--- src/rtl/etapa_fetch_if.sv ---
// rtl/etapa_fetch_if.sv - IF stage bus: ROM port, SCU/HDU control and IF/ID outputs
interface etapa_fetch_if #(
  parameter int ADDR_W = 10,
  parameter int DATA_W = 32,
  parameter int CNT_W  = 16
);
  logic [ADDR_W-1:0] direccion;
  logic [DATA_W-1:0] instruccion;
  logic              stall;
  logic              redirect;
  logic [ADDR_W-1:0] target;
  logic [DATA_W-1:0] id_instr;
  logic [ADDR_W-1:0] id_pc_plus1;
  logic              id_valid;
  logic              halted;
  logic [CNT_W-1:0]  fetch_count;

  modport master (
    output direccion, id_instr, id_pc_plus1, id_valid, halted, fetch_count,
    input  instruccion, stall, redirect, target
  );

  modport slave (
    input  direccion, id_instr, id_pc_plus1, id_valid, halted, fetch_count,
    output instruccion, stall, redirect, target
  );
endinterface

--- src/rtl/etapa_fetch.sv ---
// rtl/etapa_fetch.sv - IF stage: PC, synchronous ROM addressing, IF/ID register, stall/redirect/HLT
module etapa_fetch #(
  parameter int                 ADDR_W    = 10,
  parameter int                 DATA_W    = 32,
  parameter logic [ADDR_W-1:0]  RESET_PC  = 10'h000,
  parameter logic [DATA_W-1:0]  HALT_WORD = 32'h00000000,
  parameter logic [DATA_W-1:0]  NOP_WORD  = 32'h00000000,
  parameter int                 CNT_W     = 16
) (
  input  logic         clk,
  input  logic         reset,
  etapa_fetch_if.master bus
);
  typedef enum logic {RUN, HALT} state_t;

  state_t            state_q, state_d;
  logic [ADDR_W-1:0] pc_q, pc_next, pc_plus1;
  logic              halted, halt_hit, load_id;
  logic [CNT_W-1:0]  cnt_q;

  assign pc_plus1 = pc_q + ADDR_W'(1);
  assign halted   = (state_q == HALT);
  // ROM data is already valid on the first cycle after reset, so only the reset cycle itself masks HLT.
  assign halt_hit = (bus.instruccion == HALT_WORD) & ~halted & ~bus.stall & ~bus.redirect & ~reset;
  assign load_id  = ~reset & ~bus.redirect & ~bus.stall & ~halted;

  // pc_next feeds the ROM address directly so that the registered read lines up with pc.
  always_comb begin
    pc_next = pc_plus1;
    if (reset)                   pc_next = RESET_PC;
    else if (bus.redirect)       pc_next = bus.target;
    else if (bus.stall)          pc_next = pc_q;
    else if (halted || halt_hit) pc_next = pc_q;
  end

  always_comb begin
    state_d = state_q;
    if (reset)             state_d = RUN;
    else if (bus.redirect) state_d = RUN;
    else if (halt_hit)     state_d = HALT;
  end

  always_ff @(posedge clk) begin
    if (reset) begin
      state_q <= RUN;
      pc_q    <= RESET_PC;
    end else begin
      state_q <= state_d;
      pc_q    <= pc_next;
    end
  end

  // Bubbles keep the previous id_pc_plus1; id_valid=0 marks them.
  always_ff @(posedge clk) begin
    if (reset) begin
      bus.id_valid    <= 1'b0;
      bus.id_instr    <= NOP_WORD;
      bus.id_pc_plus1 <= '0;
    end else if (bus.redirect) begin
      bus.id_valid    <= 1'b0;
      bus.id_instr    <= NOP_WORD;
    end else if (bus.stall) begin
      bus.id_valid    <= bus.id_valid;
    end else if (halted) begin
      bus.id_valid    <= 1'b0;
      bus.id_instr    <= NOP_WORD;
    end else begin
      bus.id_valid    <= 1'b1;
      bus.id_instr    <= bus.instruccion;
      bus.id_pc_plus1 <= pc_plus1;
    end
  end

  always_ff @(posedge clk) begin
    if (reset)                      cnt_q <= '0;
    else if (load_id && cnt_q != '1) cnt_q <= cnt_q + CNT_W'(1);
  end

  assign bus.direccion   = pc_next;
  assign bus.halted      = halted;
  assign bus.fetch_count = cnt_q;
endmodule

--- src/flat_wrapper.sv ---
// flat-port wrapper written by rule: the top's interface ports become plain ports
module etapa_fetch_flat 
#(
  parameter int                 ADDR_W    = 10,
  parameter int                 DATA_W    = 32,
  parameter logic [ADDR_W-1:0]  RESET_PC  = 10'h000,
  parameter logic [DATA_W-1:0]  HALT_WORD = 32'h00000000,
  parameter logic [DATA_W-1:0]  NOP_WORD  = 32'h00000000,
  parameter int                 CNT_W     = 16
)
  (clk, reset, bus_direccion, bus_id_instr, bus_id_pc_plus1, bus_id_valid, bus_halted, bus_fetch_count, bus_instruccion, bus_stall, bus_redirect, bus_target);
  etapa_fetch_if #(.ADDR_W(ADDR_W), .DATA_W(DATA_W), .CNT_W(CNT_W)) bus_i ();
  input  logic clk;
  input  logic reset;
  output wire logic [$bits(bus_i.direccion)-1:0] bus_direccion;
  output wire logic [$bits(bus_i.id_instr)-1:0] bus_id_instr;
  output wire logic [$bits(bus_i.id_pc_plus1)-1:0] bus_id_pc_plus1;
  output wire logic [$bits(bus_i.id_valid)-1:0] bus_id_valid;
  output wire logic [$bits(bus_i.halted)-1:0] bus_halted;
  output wire logic [$bits(bus_i.fetch_count)-1:0] bus_fetch_count;
  input wire logic [$bits(bus_i.instruccion)-1:0] bus_instruccion;
  input wire logic [$bits(bus_i.stall)-1:0] bus_stall;
  input wire logic [$bits(bus_i.redirect)-1:0] bus_redirect;
  input wire logic [$bits(bus_i.target)-1:0] bus_target;
  assign bus_direccion = bus_i.direccion;
  assign bus_id_instr = bus_i.id_instr;
  assign bus_id_pc_plus1 = bus_i.id_pc_plus1;
  assign bus_id_valid = bus_i.id_valid;
  assign bus_halted = bus_i.halted;
  assign bus_fetch_count = bus_i.fetch_count;
  assign bus_i.instruccion = bus_instruccion;
  assign bus_i.stall = bus_stall;
  assign bus_i.redirect = bus_redirect;
  assign bus_i.target = bus_target;
  etapa_fetch #(.ADDR_W(ADDR_W), .DATA_W(DATA_W), .RESET_PC(RESET_PC), .HALT_WORD(HALT_WORD), .NOP_WORD(NOP_WORD), .CNT_W(CNT_W)) u_core (.clk(clk), .reset(reset), .bus(bus_i));
endmodule
--- config.mk ---
export PLATFORM = asap7
export DESIGN_NAME = etapa_fetch_flat
export DESIGN_NICKNAME = d
export VERILOG_FILES = /design/src/rtl/etapa_fetch_if.sv /design/src/rtl/etapa_fetch.sv /design/src/flat_wrapper.sv
export SDC_FILE = /design/constraint.sdc
export NUM_CORES = 1
export LEC_CHECK = 0
export BUFFER_PORTS_ARGS = -buffer_cell BUFx4_ASAP7_75t_R
export CAP_MARGIN = 25
export CORE_MARGIN = 1
export CORE_UTILIZATION = 38
export CORNER = WC
export DETAILED_ROUTE_END_ITERATION = 7
export GPL_TIMING_DRIVEN = 0
export PLACE_DENSITY_LB_ADDON = 0.25
export SLEW_MARGIN = 20
export SYNTH_ARGS = -nofsm -noshare
export SYNTH_HDL_FRONTEND = slang
export SYNTH_SLANG_ARGS = --single-unit
--- constraint.sdc ---
# times in ps, capacitances in fF
create_clock -name clk -period 820 [get_ports clk]
set_input_delay 205 -clock clk [delete_from_list [all_inputs] [get_ports clk]]
set_output_delay 205 -clock clk [all_outputs]
set_load 0.5 [all_outputs]
==> reports/metrics.cfg, run 1 <==
[run_status]
outcome = complete, but fails checks
violations = negative setup slack

[worst_setup_path]
crit_buf_inv = 4
crit_path_end_kind = primary output
path_class = input pin to primary output
r2r_slack_ps = 313
worst_ep_required_time_ps = 615
cp_top_family = simple AND/OR/NAND/NOR gates
cp_max_fo = 8
critical_path_arrival_ps = 631
path_cells = BUFx12f -> OR4x1 -> OR5x1 -> OR4x1 -> OA21x2 -> BUFx6f -> BUFx2 -> NOR3x1 -> OR3x1 -> BUFx4f
startpoint_type = input pin
slowest_stage = OR4x1
path_common_cell = OR4x1
critical_path.max_stage_delay_ps = 69

[logic_synthesis]
synth_nets = 458
ys_seq_area_frac = 0.4077
avgSynthCellArea_sq_um = 0.1215
syn_area_sq_um = 50.07
synth_cell_types = 27
synth-seq-cells = 70
ys_warn_count = 1
postSynthCellCount = 412

[timing]
setup_tns_ps = -67.15
hold_viol_final = 0
tightest_slew_ps = 107.1
setup_viol = 8
fmax_ghz = 1.196
post-route-period-util = 1.019
fin_ws_ps = -15.88
fin_skew_ps = 5.536
slew_headroom = 0.6654
maxSlewViolCount = 0
period_minus_slack_ps = 835.9
rsz0062_at_grt = true
timing.hold.ws_ps = 82.94

[clock_tree]
h-tree-depth = 3
cts_buffers = 9
clock_sinks = 70
clockRootBuffer = BUFx4
cts_hold_buf = 0
path_clk_slew_ps = 33
cts_tree = built
cts_buffer_depth = 2
clock_latency_ps = 91

[power_and_ir_drop]
vdd.ir_drop.worst_mv = 1.083
power_switching_share = 0.2339
p_seq_frac = 0.491
power.density_mw_per_mm2 = 2561
power.leakage_nw = 1008
clkPwrFrac = 0.349
internal_power_w = 0.0001308
switchingPower_w = 0.00004024
combPwrFrac = 0.160

[layout]
area_growth_pct = 34.13
num_antenna_cells = 0
final_cell_mix = BUFx4, INVx1, DFFHQNx1
layout_commonest_cell = BUFx4
multi_input_area_sq_um = 21.59
fillCellCount = 654
drive_above_1_share = 0.4432
regArea_sq_um = 20.41
nets = 587
final_area_sq_um = 67.16

[detailed_routing]
top_layer = M5
via_count = 4112
drcViolationCount = 0
drt-m2-wl_um = 451
dr.first_iter.drc_count = 96
drtPass1Iterations = 4
wl_m3_um = 506
ant_nets = 0
avgViaCountPerCell = 6.527
avgRoutedWirePerCell_um = 1.875
wl_m4_um = 162
totalWireLength_um = 1181

[floorplanning]
pin_count = 116
core_sq_um = 129.8
fp-row-count = 42
fp.dieH_um = 13.48
start_util = 0.3857
dieArea_sq_um = 181.7
die-width_um = 13.48

[placed_design]
portBuffers = 114
hpwlAfterDp_um = 917.2
placed_area_sq_um = 64.15
pre_cts_slack_ps = -80.36
place_congestion = 0.5568

[global_route]
grt_max_degree = 12
grt_pass1_vias = 3922
grt_first_pass_wirelength_um = 1866
grtUsageTotal = 0.08197
overflow = 0

[hold_path]
min_path_type = flip-flop to flip-flop

[flow_run]
maxCapViolations = 0

[metal layers]
| metal | vias to the layer above | global-route usage |
|---|---|---|
| M1 | 1644 | - |
| M2 | 2111 | 0.1695 |
| M3 | 282 | 0.1477 |
| M4 | 75 | 0.05255 |
| M5 | 0 | 0.03693 |
| M6 | 0 | 0 |
| M7 | - | 0 |
[kinds of logic after synthesis]
kind of cell	after synthesis	synth area share
buf+inv	140	0.1666
simple gates	119	0.2228
compound gates	76	0.1803
flops	70	0.4077
xor+xnor	7	0.02271
[flip-flops by register name, summed over array words and instances, names as in the netlist]
signal	count
u_core.bus.id_instr	32
u_core.bus.fetch_count	16
u_core.bus.id_pc_plus1	10
u_core.pc_q	10
u_core.bus.halted	1
u_core.bus.id_valid	1
[Yosys cell counts]
library cell,n,area [sq um]
DFFHQNx1,70,20.41
OR5x1,5,0.5832
AO21x1,5,0.4374
NOR3x1,3,0.4811
AND3x1,14,1.225
AND4x1,2,0.2041
OA211x2,10,1.166
BUFx2,62,4.520
XNOR2x1,1,0.1750
BUFx6f,4,0.5832
INVx1,74,3.237
AND5x1,4,0.4666
NAND2x1,17,1.487
OR2x4,1,0.1166
OR4x1,12,1.225
XNOR2x2,4,0.6415
AND2x2,11,0.9623
AO221x1,12,1.750
AO32x1,37,4.316
OA21x2,3,0.3062
AOI21x1,5,0.5832
XOR2x2,2,0.3208
OR2x2,8,0.6998
OR3x1,31,2.712
OAI21x1,4,0.4666
OR4x2,1,0.1166
NOR2x1,10,0.8748
[repair_timing]
action	4_1_cts	5_1_grt
setup buffers	5	0
resized for setup	25	1
cloned	1	0
pin swaps	13	3
endpoints found under the setup margin	10	9
[layout make-up]
type                            instances  share of cell area
Buffer                                 64             0.07382
Clock buffer                           15             0.02736
Clock inverter                          1            0.001086
Inverter                               74             0.04820
Multi-Input combinational cell        202              0.3215
Sequential cell                        70              0.3040
Tap cell                               84             0.03647
Timing Repair Buffer                  120              0.1876
[metrics by stage]
stage                     utilization  total power [W]  instances
final                          0.5173        0.0001720        630
after global placement         0.4942        0.0001139        610
after floorplan                     -        0.0001019        412
after detailed placement       0.4942        0.0001141        610
after CTS                      0.5177        0.0001730        631
after global routing           0.5173        0.0001773        630
[power by group through the flow]
stage | combinational [W] | sequential (W) | clock, W
after floorplan | 0.0000147 | 0.0000872 | 0
after CTS | 0.0000277 | 0.0000844 | 0.0000609
after detailed placement | 0.0000266 | 0.0000875 | 0
after global routing | 0.0000290 | 0.0000845 | 0.0000638
final | 0.0000276 | 0.0000844 | 0.0000600
after global placement | 0.0000264 | 0.0000875 | 0
[worst paths after layout]
path | startpoint | to | cells after the start
hold reg to reg | u_core.bus.fetch_count[15]$_SDFFE_PP0P_ | u_core.bus.fetch_count[15]$_SDFFE_PP0P_ | 1
hold / removal | u_core.bus.fetch_count[15]$_SDFFE_PP0P_ | u_core.bus.fetch_count[15]$_SDFFE_PP0P_ | 1
setup reg to reg | u_core.pc_q[2]$_SDFF_PP0_ | u_core.pc_q[9]$_SDFF_PP0_ | 7
setup / recovery | bus_instruccion[2] | bus_direccion[3] | 10
Power figures use the tool's default switching activity.
==> inputs of run 2 (changes only) <==
CORE_MARGIN = 1.5   (was 1)
GPL_TIMING_DRIVEN = not set   (was 0)
==> run 2 against run 1 <==
The flow still finishes with violations (negative setup slack). Clock skew is 0.17 ps higher. Total power is 1.6% lower. Global-route usage fell by 1.3 points. Wire length is 1.3% higher. Critical endpoint is now bus_direccion[5]. Largest cell class unchanged. Largest power group unchanged. Highest routed layer unchanged.
==> reports/metrics.cfg, run 2 (same netlist as run 1, synthesis figures left out) <==
[clock_tree]
cts_buffer_depth = 2
clock_sinks = 70
h-tree-depth = 3
path_clk_slew_ps = 34
cts_buffers = 9
clock_latency_ps = 91
clockRootBuffer = BUFx4
cts_tree = built

[detailed_routing]
via_count = 3993
totalWireLength_um = 1196
drtPass1Iterations = 4
ant_nets = 0
avgViaCountPerCell = 6.908
dr.first_iter.drc_count = 112
avgRoutedWirePerCell_um = 2.069
drcViolationCount = 0

[timing]
fin_skew_ps = 5.703
setup_viol = 1
maxSlewViolCount = 0
timing.hold.ws_ps = 85.33
slew_headroom = 0.4836
post-route-period-util = 1.004
hold_viol_final = 0
tightest_slew_ps = 165.2
rsz0062_at_grt = true
period_minus_slack_ps = 823.1
fmax_ghz = 1.215
fin_ws_ps = -3.121

[hold_path]
min_delay_path_depth = 1
holdCritStartpoint = u_core.bus.fetch_count[15]$_SDFFE_PP0P_
min_path_type = flip-flop to flip-flop
hold-path-endpoint = u_core.bus.fetch_count[15]$_SDFFE_PP0P_

[worst_setup_path]
cp_max_fo = 8
critical_path.max_stage_delay_ps = 75
path_cells = BUFx12f -> OR4x1 -> OR5x1 -> OR4x1 -> OA21x2 -> BUFx3 -> NAND2x2 -> AO221x1 -> BUFx4f
r2r-start = u_core.pc_q[1]$_SDFF_PP0_
critical_path_arrival_ps = 618
startpoint_type = input pin
slowest_stage = OR4x1
cp_top_family = simple AND/OR/NAND/NOR gates
path_class = input pin to primary output
crit_path_end_kind = primary output
reg2regPathDepth = 6
path_common_cell = OR4x1
r2r_end = u_core.pc_q[9]$_SDFF_PP0_
r2r_slack_ps = 325
crit_buf_inv = 3
worst_ep_required_time_ps = 615

[global_route]
grt_pass1_vias = 3655
grt_first_pass_wirelength_um = 1838
overflow = 0
grtUsageTotal = 0.06917
grt_max_degree = 34

[layout]
largest-register = u_core.bus.id_instr
area_growth_pct = 27.37
num_antenna_cells = 0
nets = 535
fillCellCount = 669
final_cell_mix = BUFx4, INVx1, DFFHQNx1
final_area_sq_um = 63.77
fin_cells = 578
drive_above_1_share = 0.3947
layout_commonest_cell = BUFx4
largest_register_ffs = 32

[power_and_ir_drop]
power.leakage_nw = 907.3
power.density_mw_per_mm2 = 2653
vdd.ir_drop.worst_mv = 0.9713

[placed_design]
place_congestion = 0.5527
pre_cts_slack_ps = -54.38
hpwlAfterDp_um = 901.9
portBuffers = 115
dp.cells = 557
placed_area_sq_um = 60.04

[run_status]
violations = negative setup slack
outcome = complete, but fails checks

[flow_run]
maxCapViolations = 0

[floorplanning]
start_util = 0.3857
fp.dieH_um = 14.48
core_sq_um = 129.8
pin_count = 116
fp-row-count = 42
die-width_um = 14.48
dieArea_sq_um = 209.6

run 2: changes by cell type in the layout (fill, tap and decap cells not counted), moves of 2 or more:
cell,previous run,this run
BUFx2,64,13
AND5x1,4,0
AND5x2,0,4
BUFx6f,7,3
BUFx4f,13,16
BUFx4,110,108
run 2: how the worst max path moves through the flow:
stage,startpoint,end,slack (ps),cells after the start
floorplan,bus_redirect,bus_direccion[6],34,9
global placement,bus_instruccion[2],bus_direccion[9],-42,9
detailed placement,bus_instruccion[2],bus_direccion[6],-54,9
CTS,bus_instruccion[0],bus_direccion[5],-3,9
global route,bus_instruccion[0],bus_direccion[5],-13,9
finish,bus_instruccion[0],bus_direccion[5],-3,9
run 2: cell type report:
class	count	area, sq um	area share
multi-input combinational	203	22.23	0.3487
inverter	74	3.281	0.05144
timing repair buffer	131	13.49	0.2115
clock inverter	1	0.07290	0.001143
sequential	70	20.41	0.3201
tap	84	2.449	0.03841
clock buffer	15	1.837	0.02881
run 2: power breakdown:
group          total (W)  switching [W]  internal, W
sequential     0.0000848     0.00000196    0.0000826
clock          0.0000595      0.0000274    0.0000321
combinational  0.0000249      0.0000101    0.0000142
run 2: worst register-to-register path, stage delays in order, from the launching register on:
cell and delay (ps):
DFFHQNx1 115, OR4x1 90, OR4x1 87, OR3x1 57
XOR2x2 54, AND3x1 40, AO221x1 33
run 2: repair_timing:
| action | CTS | global route |
|---|---|---|
| setup endpoints to repair | 9 | 9 |
| pin swaps | 16 | 5 |
| cloned | 1 | 0 |
| gates resized for setup | 25 | 6 |
| setup buffers | 0 | 4 |
| hold endpoints to repair | 0 | 0 |
| hold buffers | 0 | 0 |
run 2: through the flow:
step | util | total power, W | TNS [ps]
6_report | 0.4912 | 0.0001692 | -3.121
5_1_grt | 0.4912 | 0.0001740 | -44.16
4_1_cts | 0.4871 | 0.0001692 | -5.387
3_5_place_dp | 0.4625 | 0.0001114 | -396.0
3_3_place_gp | 0.4625 | 0.0001113 | -329.9
2_1_floorplan | - | 0.0001019 | 0
run 2: routing by layer:
metal | vias to the layer above | GRT usage | wire length (um)
M7 | - | 0 | 0
M6 | 0 | 0 | 0
M5 | 0 | 0.02670 | 47
M4 | 70 | 0.05540 | 192
M3 | 303 | 0.1231 | 524
M2 | 2077 | 0.1378 | 431
M1 | 1543 | - | -
==> inputs of run 3 (changes only) <==
CORE_UTILIZATION = 53   (was 38)
==> run 3 against run 2 <==
The flow now finishes without violations. Final cell count down 2.1%. Total power is 2.3% lower. Highest routed layer unchanged. First-iteration DRC count rose by 2.7%. Hold slack worse by 2.5 ps. Setup slack better by 7.0 ps. Clock power fell by 5.5%. Sequential power down 0.5%. Largest cell class unchanged.
==> reports/metrics.cfg, run 3 (same netlist as run 1, synthesis figures left out) <==
[placed_design]
hpwlAfterDp_um = 856.6
place_congestion = 0.5616
portBuffers = 115
pre_cts_slack_ps = -44.65

[power_and_ir_drop]
power.density_mw_per_mm2 = 2617
totalPowerFinal_w = 0.0001654
vdd.ir_drop.worst_mv = 1.247
power.leakage_nw = 903.3

[timing]
post-route-period-util = 0.9953
rsz0062_at_grt = true
setup_viol = 0
fin_skew_ps = 9.690
slew_headroom = 0.5025
period_minus_slack_ps = 816.1
fin_ws_ps = 3.852
tightest_slew_ps = 159.2
hold_viol_final = 0
maxSlewViolCount = 0
fmax_ghz = 1.225

[clock_tree]
cts_tree = built
cts_buffer_depth = 2
clock_sinks = 70
clock_latency_ps = 97
h-tree-depth = 3
clockRootBuffer = BUFx2
cts_buffers = 9
path_clk_slew_ps = 54
cts_hold_buf = 0

[floorplanning]
dieArea_sq_um = 161.8
pin_count = 116
fp.dieH_um = 12.72
core_sq_um = 91.34
die-width_um = 12.72
start_util = 0.5481
fp-row-count = 35

[detailed_routing]
wl_m3_um = 527
totalWireLength_um = 1141
wl_m4_um = 173
ant_nets = 0
via_count = 3948
avgRoutedWirePerCell_um = 2.016
drt-m2-wl_um = 399
dr.first_iter.drc_count = 115
drcViolationCount = 0
drtPass1Iterations = 4
avgViaCountPerCell = 6.975

[layout]
num_antenna_cells = 0
area_growth_pct = 26.24
post-route-util = 0.6919
largest-register = u_core.bus.id_instr
largest_register_ffs = 32
final_cell_mix = BUFx4, INVx1, DFFHQNx1
regArea_sq_um = 20.41
multi_input_area_sq_um = 22.18
layout_commonest_cell = BUFx4
nets = 537
fillCellCount = 492
drive_above_1_share = 0.3931

[run_status]
outcome = complete, no violations

[worst_setup_path]
endpoint = bus_direccion[4]
crit_path_end_kind = primary output
path_common_cell = OR4x1
cp_num_cells = 9
slowest_stage = OR4x1
path_class = input pin to primary output
worstSetupStartpoint = bus_instruccion[8]
cp_top_family = simple AND/OR/NAND/NOR gates
crit_buf_inv = 3
critical_path.max_stage_delay_ps = 74
r2r-start = u_core.bus.fetch_count[0]$_SDFFE_PP0P_
path_cells = BUFx12f -> OR4x1 -> OR5x1 -> OR4x1 -> OA21x2 -> BUFx3 -> NAND2x1 -> AO221x1 -> BUFx4f
r2r_end = u_core.bus.fetch_count[11]$_SDFFE_PP0P_
critical_path_arrival_ps = 611
startpoint_type = input pin
cp_max_fo = 8
worst_ep_required_time_ps = 615
reg2regPathDepth = 6
r2r_slack_ps = 324

[global_route]
grt_pass1_vias = 3626
overflow = 0
grt_first_pass_wirelength_um = 1755
grtUsageTotal = 0.08260
grt_max_degree = 33

[hold_path]
min_path_type = flip-flop to flip-flop
holdCritStartpoint = u_core.bus.fetch_count[15]$_SDFFE_PP0P_

[flow_run]
maxCapViolations = 0

[run 3: cell type report]
class / count / area share
repair buffers: 133 / 0.2145
well taps: 70 / 0.03230
multi-input cells: 203 / 0.3509
clock buffers: 13 / 0.02422
inverters: 74 / 0.05121
clock inverters: 3 / 0.003922
flip-flops and latches: 70 / 0.3230
[run 3: metal layers]
layer,vias to the layer above,track usage,share of wire
M7,-,0,0
M3,286,0.1583,0.46
M1,1546,-,-
M6,0,0,0
M4,54,0.06393,0.15
M5,0,0.02274,0.036
M2,2062,0.1618,0.35
[run 3: how the worst min path moves through the flow]
| stage | to | cells past startpoint |
|---|---|---|
| finish | u_core.bus.fetch_count[15]$_SDFFE_PP0P_ | 1 |
| floorplan | u_core.bus.fetch_count[15]$_SDFFE_PP0P_ | 1 |
| detailed placement | u_core.bus.fetch_count[15]$_SDFFE_PP0P_ | 1 |
| CTS | u_core.bus.fetch_count[15]$_SDFFE_PP0P_ | 1 |
| global route | u_core.bus.fetch_count[15]$_SDFFE_PP0P_ | 1 |
| global placement | u_core.bus.fetch_count[15]$_SDFFE_PP0P_ | 1 |
[run 3: repair_timing]
item,4_1_cts,5_1_grt
endpoints found under the setup margin,9,9
setup buffers,2,5
pin swaps,14,3
cloned,1,0
gates resized for setup,19,7
[run 3: power breakdown]
group	total (W)	internal, W	switching, W	leakage (nW)
Clock	0.0000562	0.0000271	0.0000291	30.3
Combinational	0.0000248	0.0000142	0.00000991	689
Sequential	0.0000844	0.0000823	0.00000191	184
[run 3: stage by stage]
stage / area [sq um] / setup TNS [ps] / cells / hold WS [ps]
3_5_place_dp: 59.56 / -316.7 / 542 / 84.22
4_1_cts: 62.50 / 0 / 561 / 83.19
2_1_floorplan: 50.07 / 0 / 412 / 80.86
6_report: 63.20 / 0 / 566 / 82.79
5_1_grt: 63.20 / -23.86 / 566 / 85.11
3_3_place_gp: 59.56 / -301.8 / 542 / 83.91
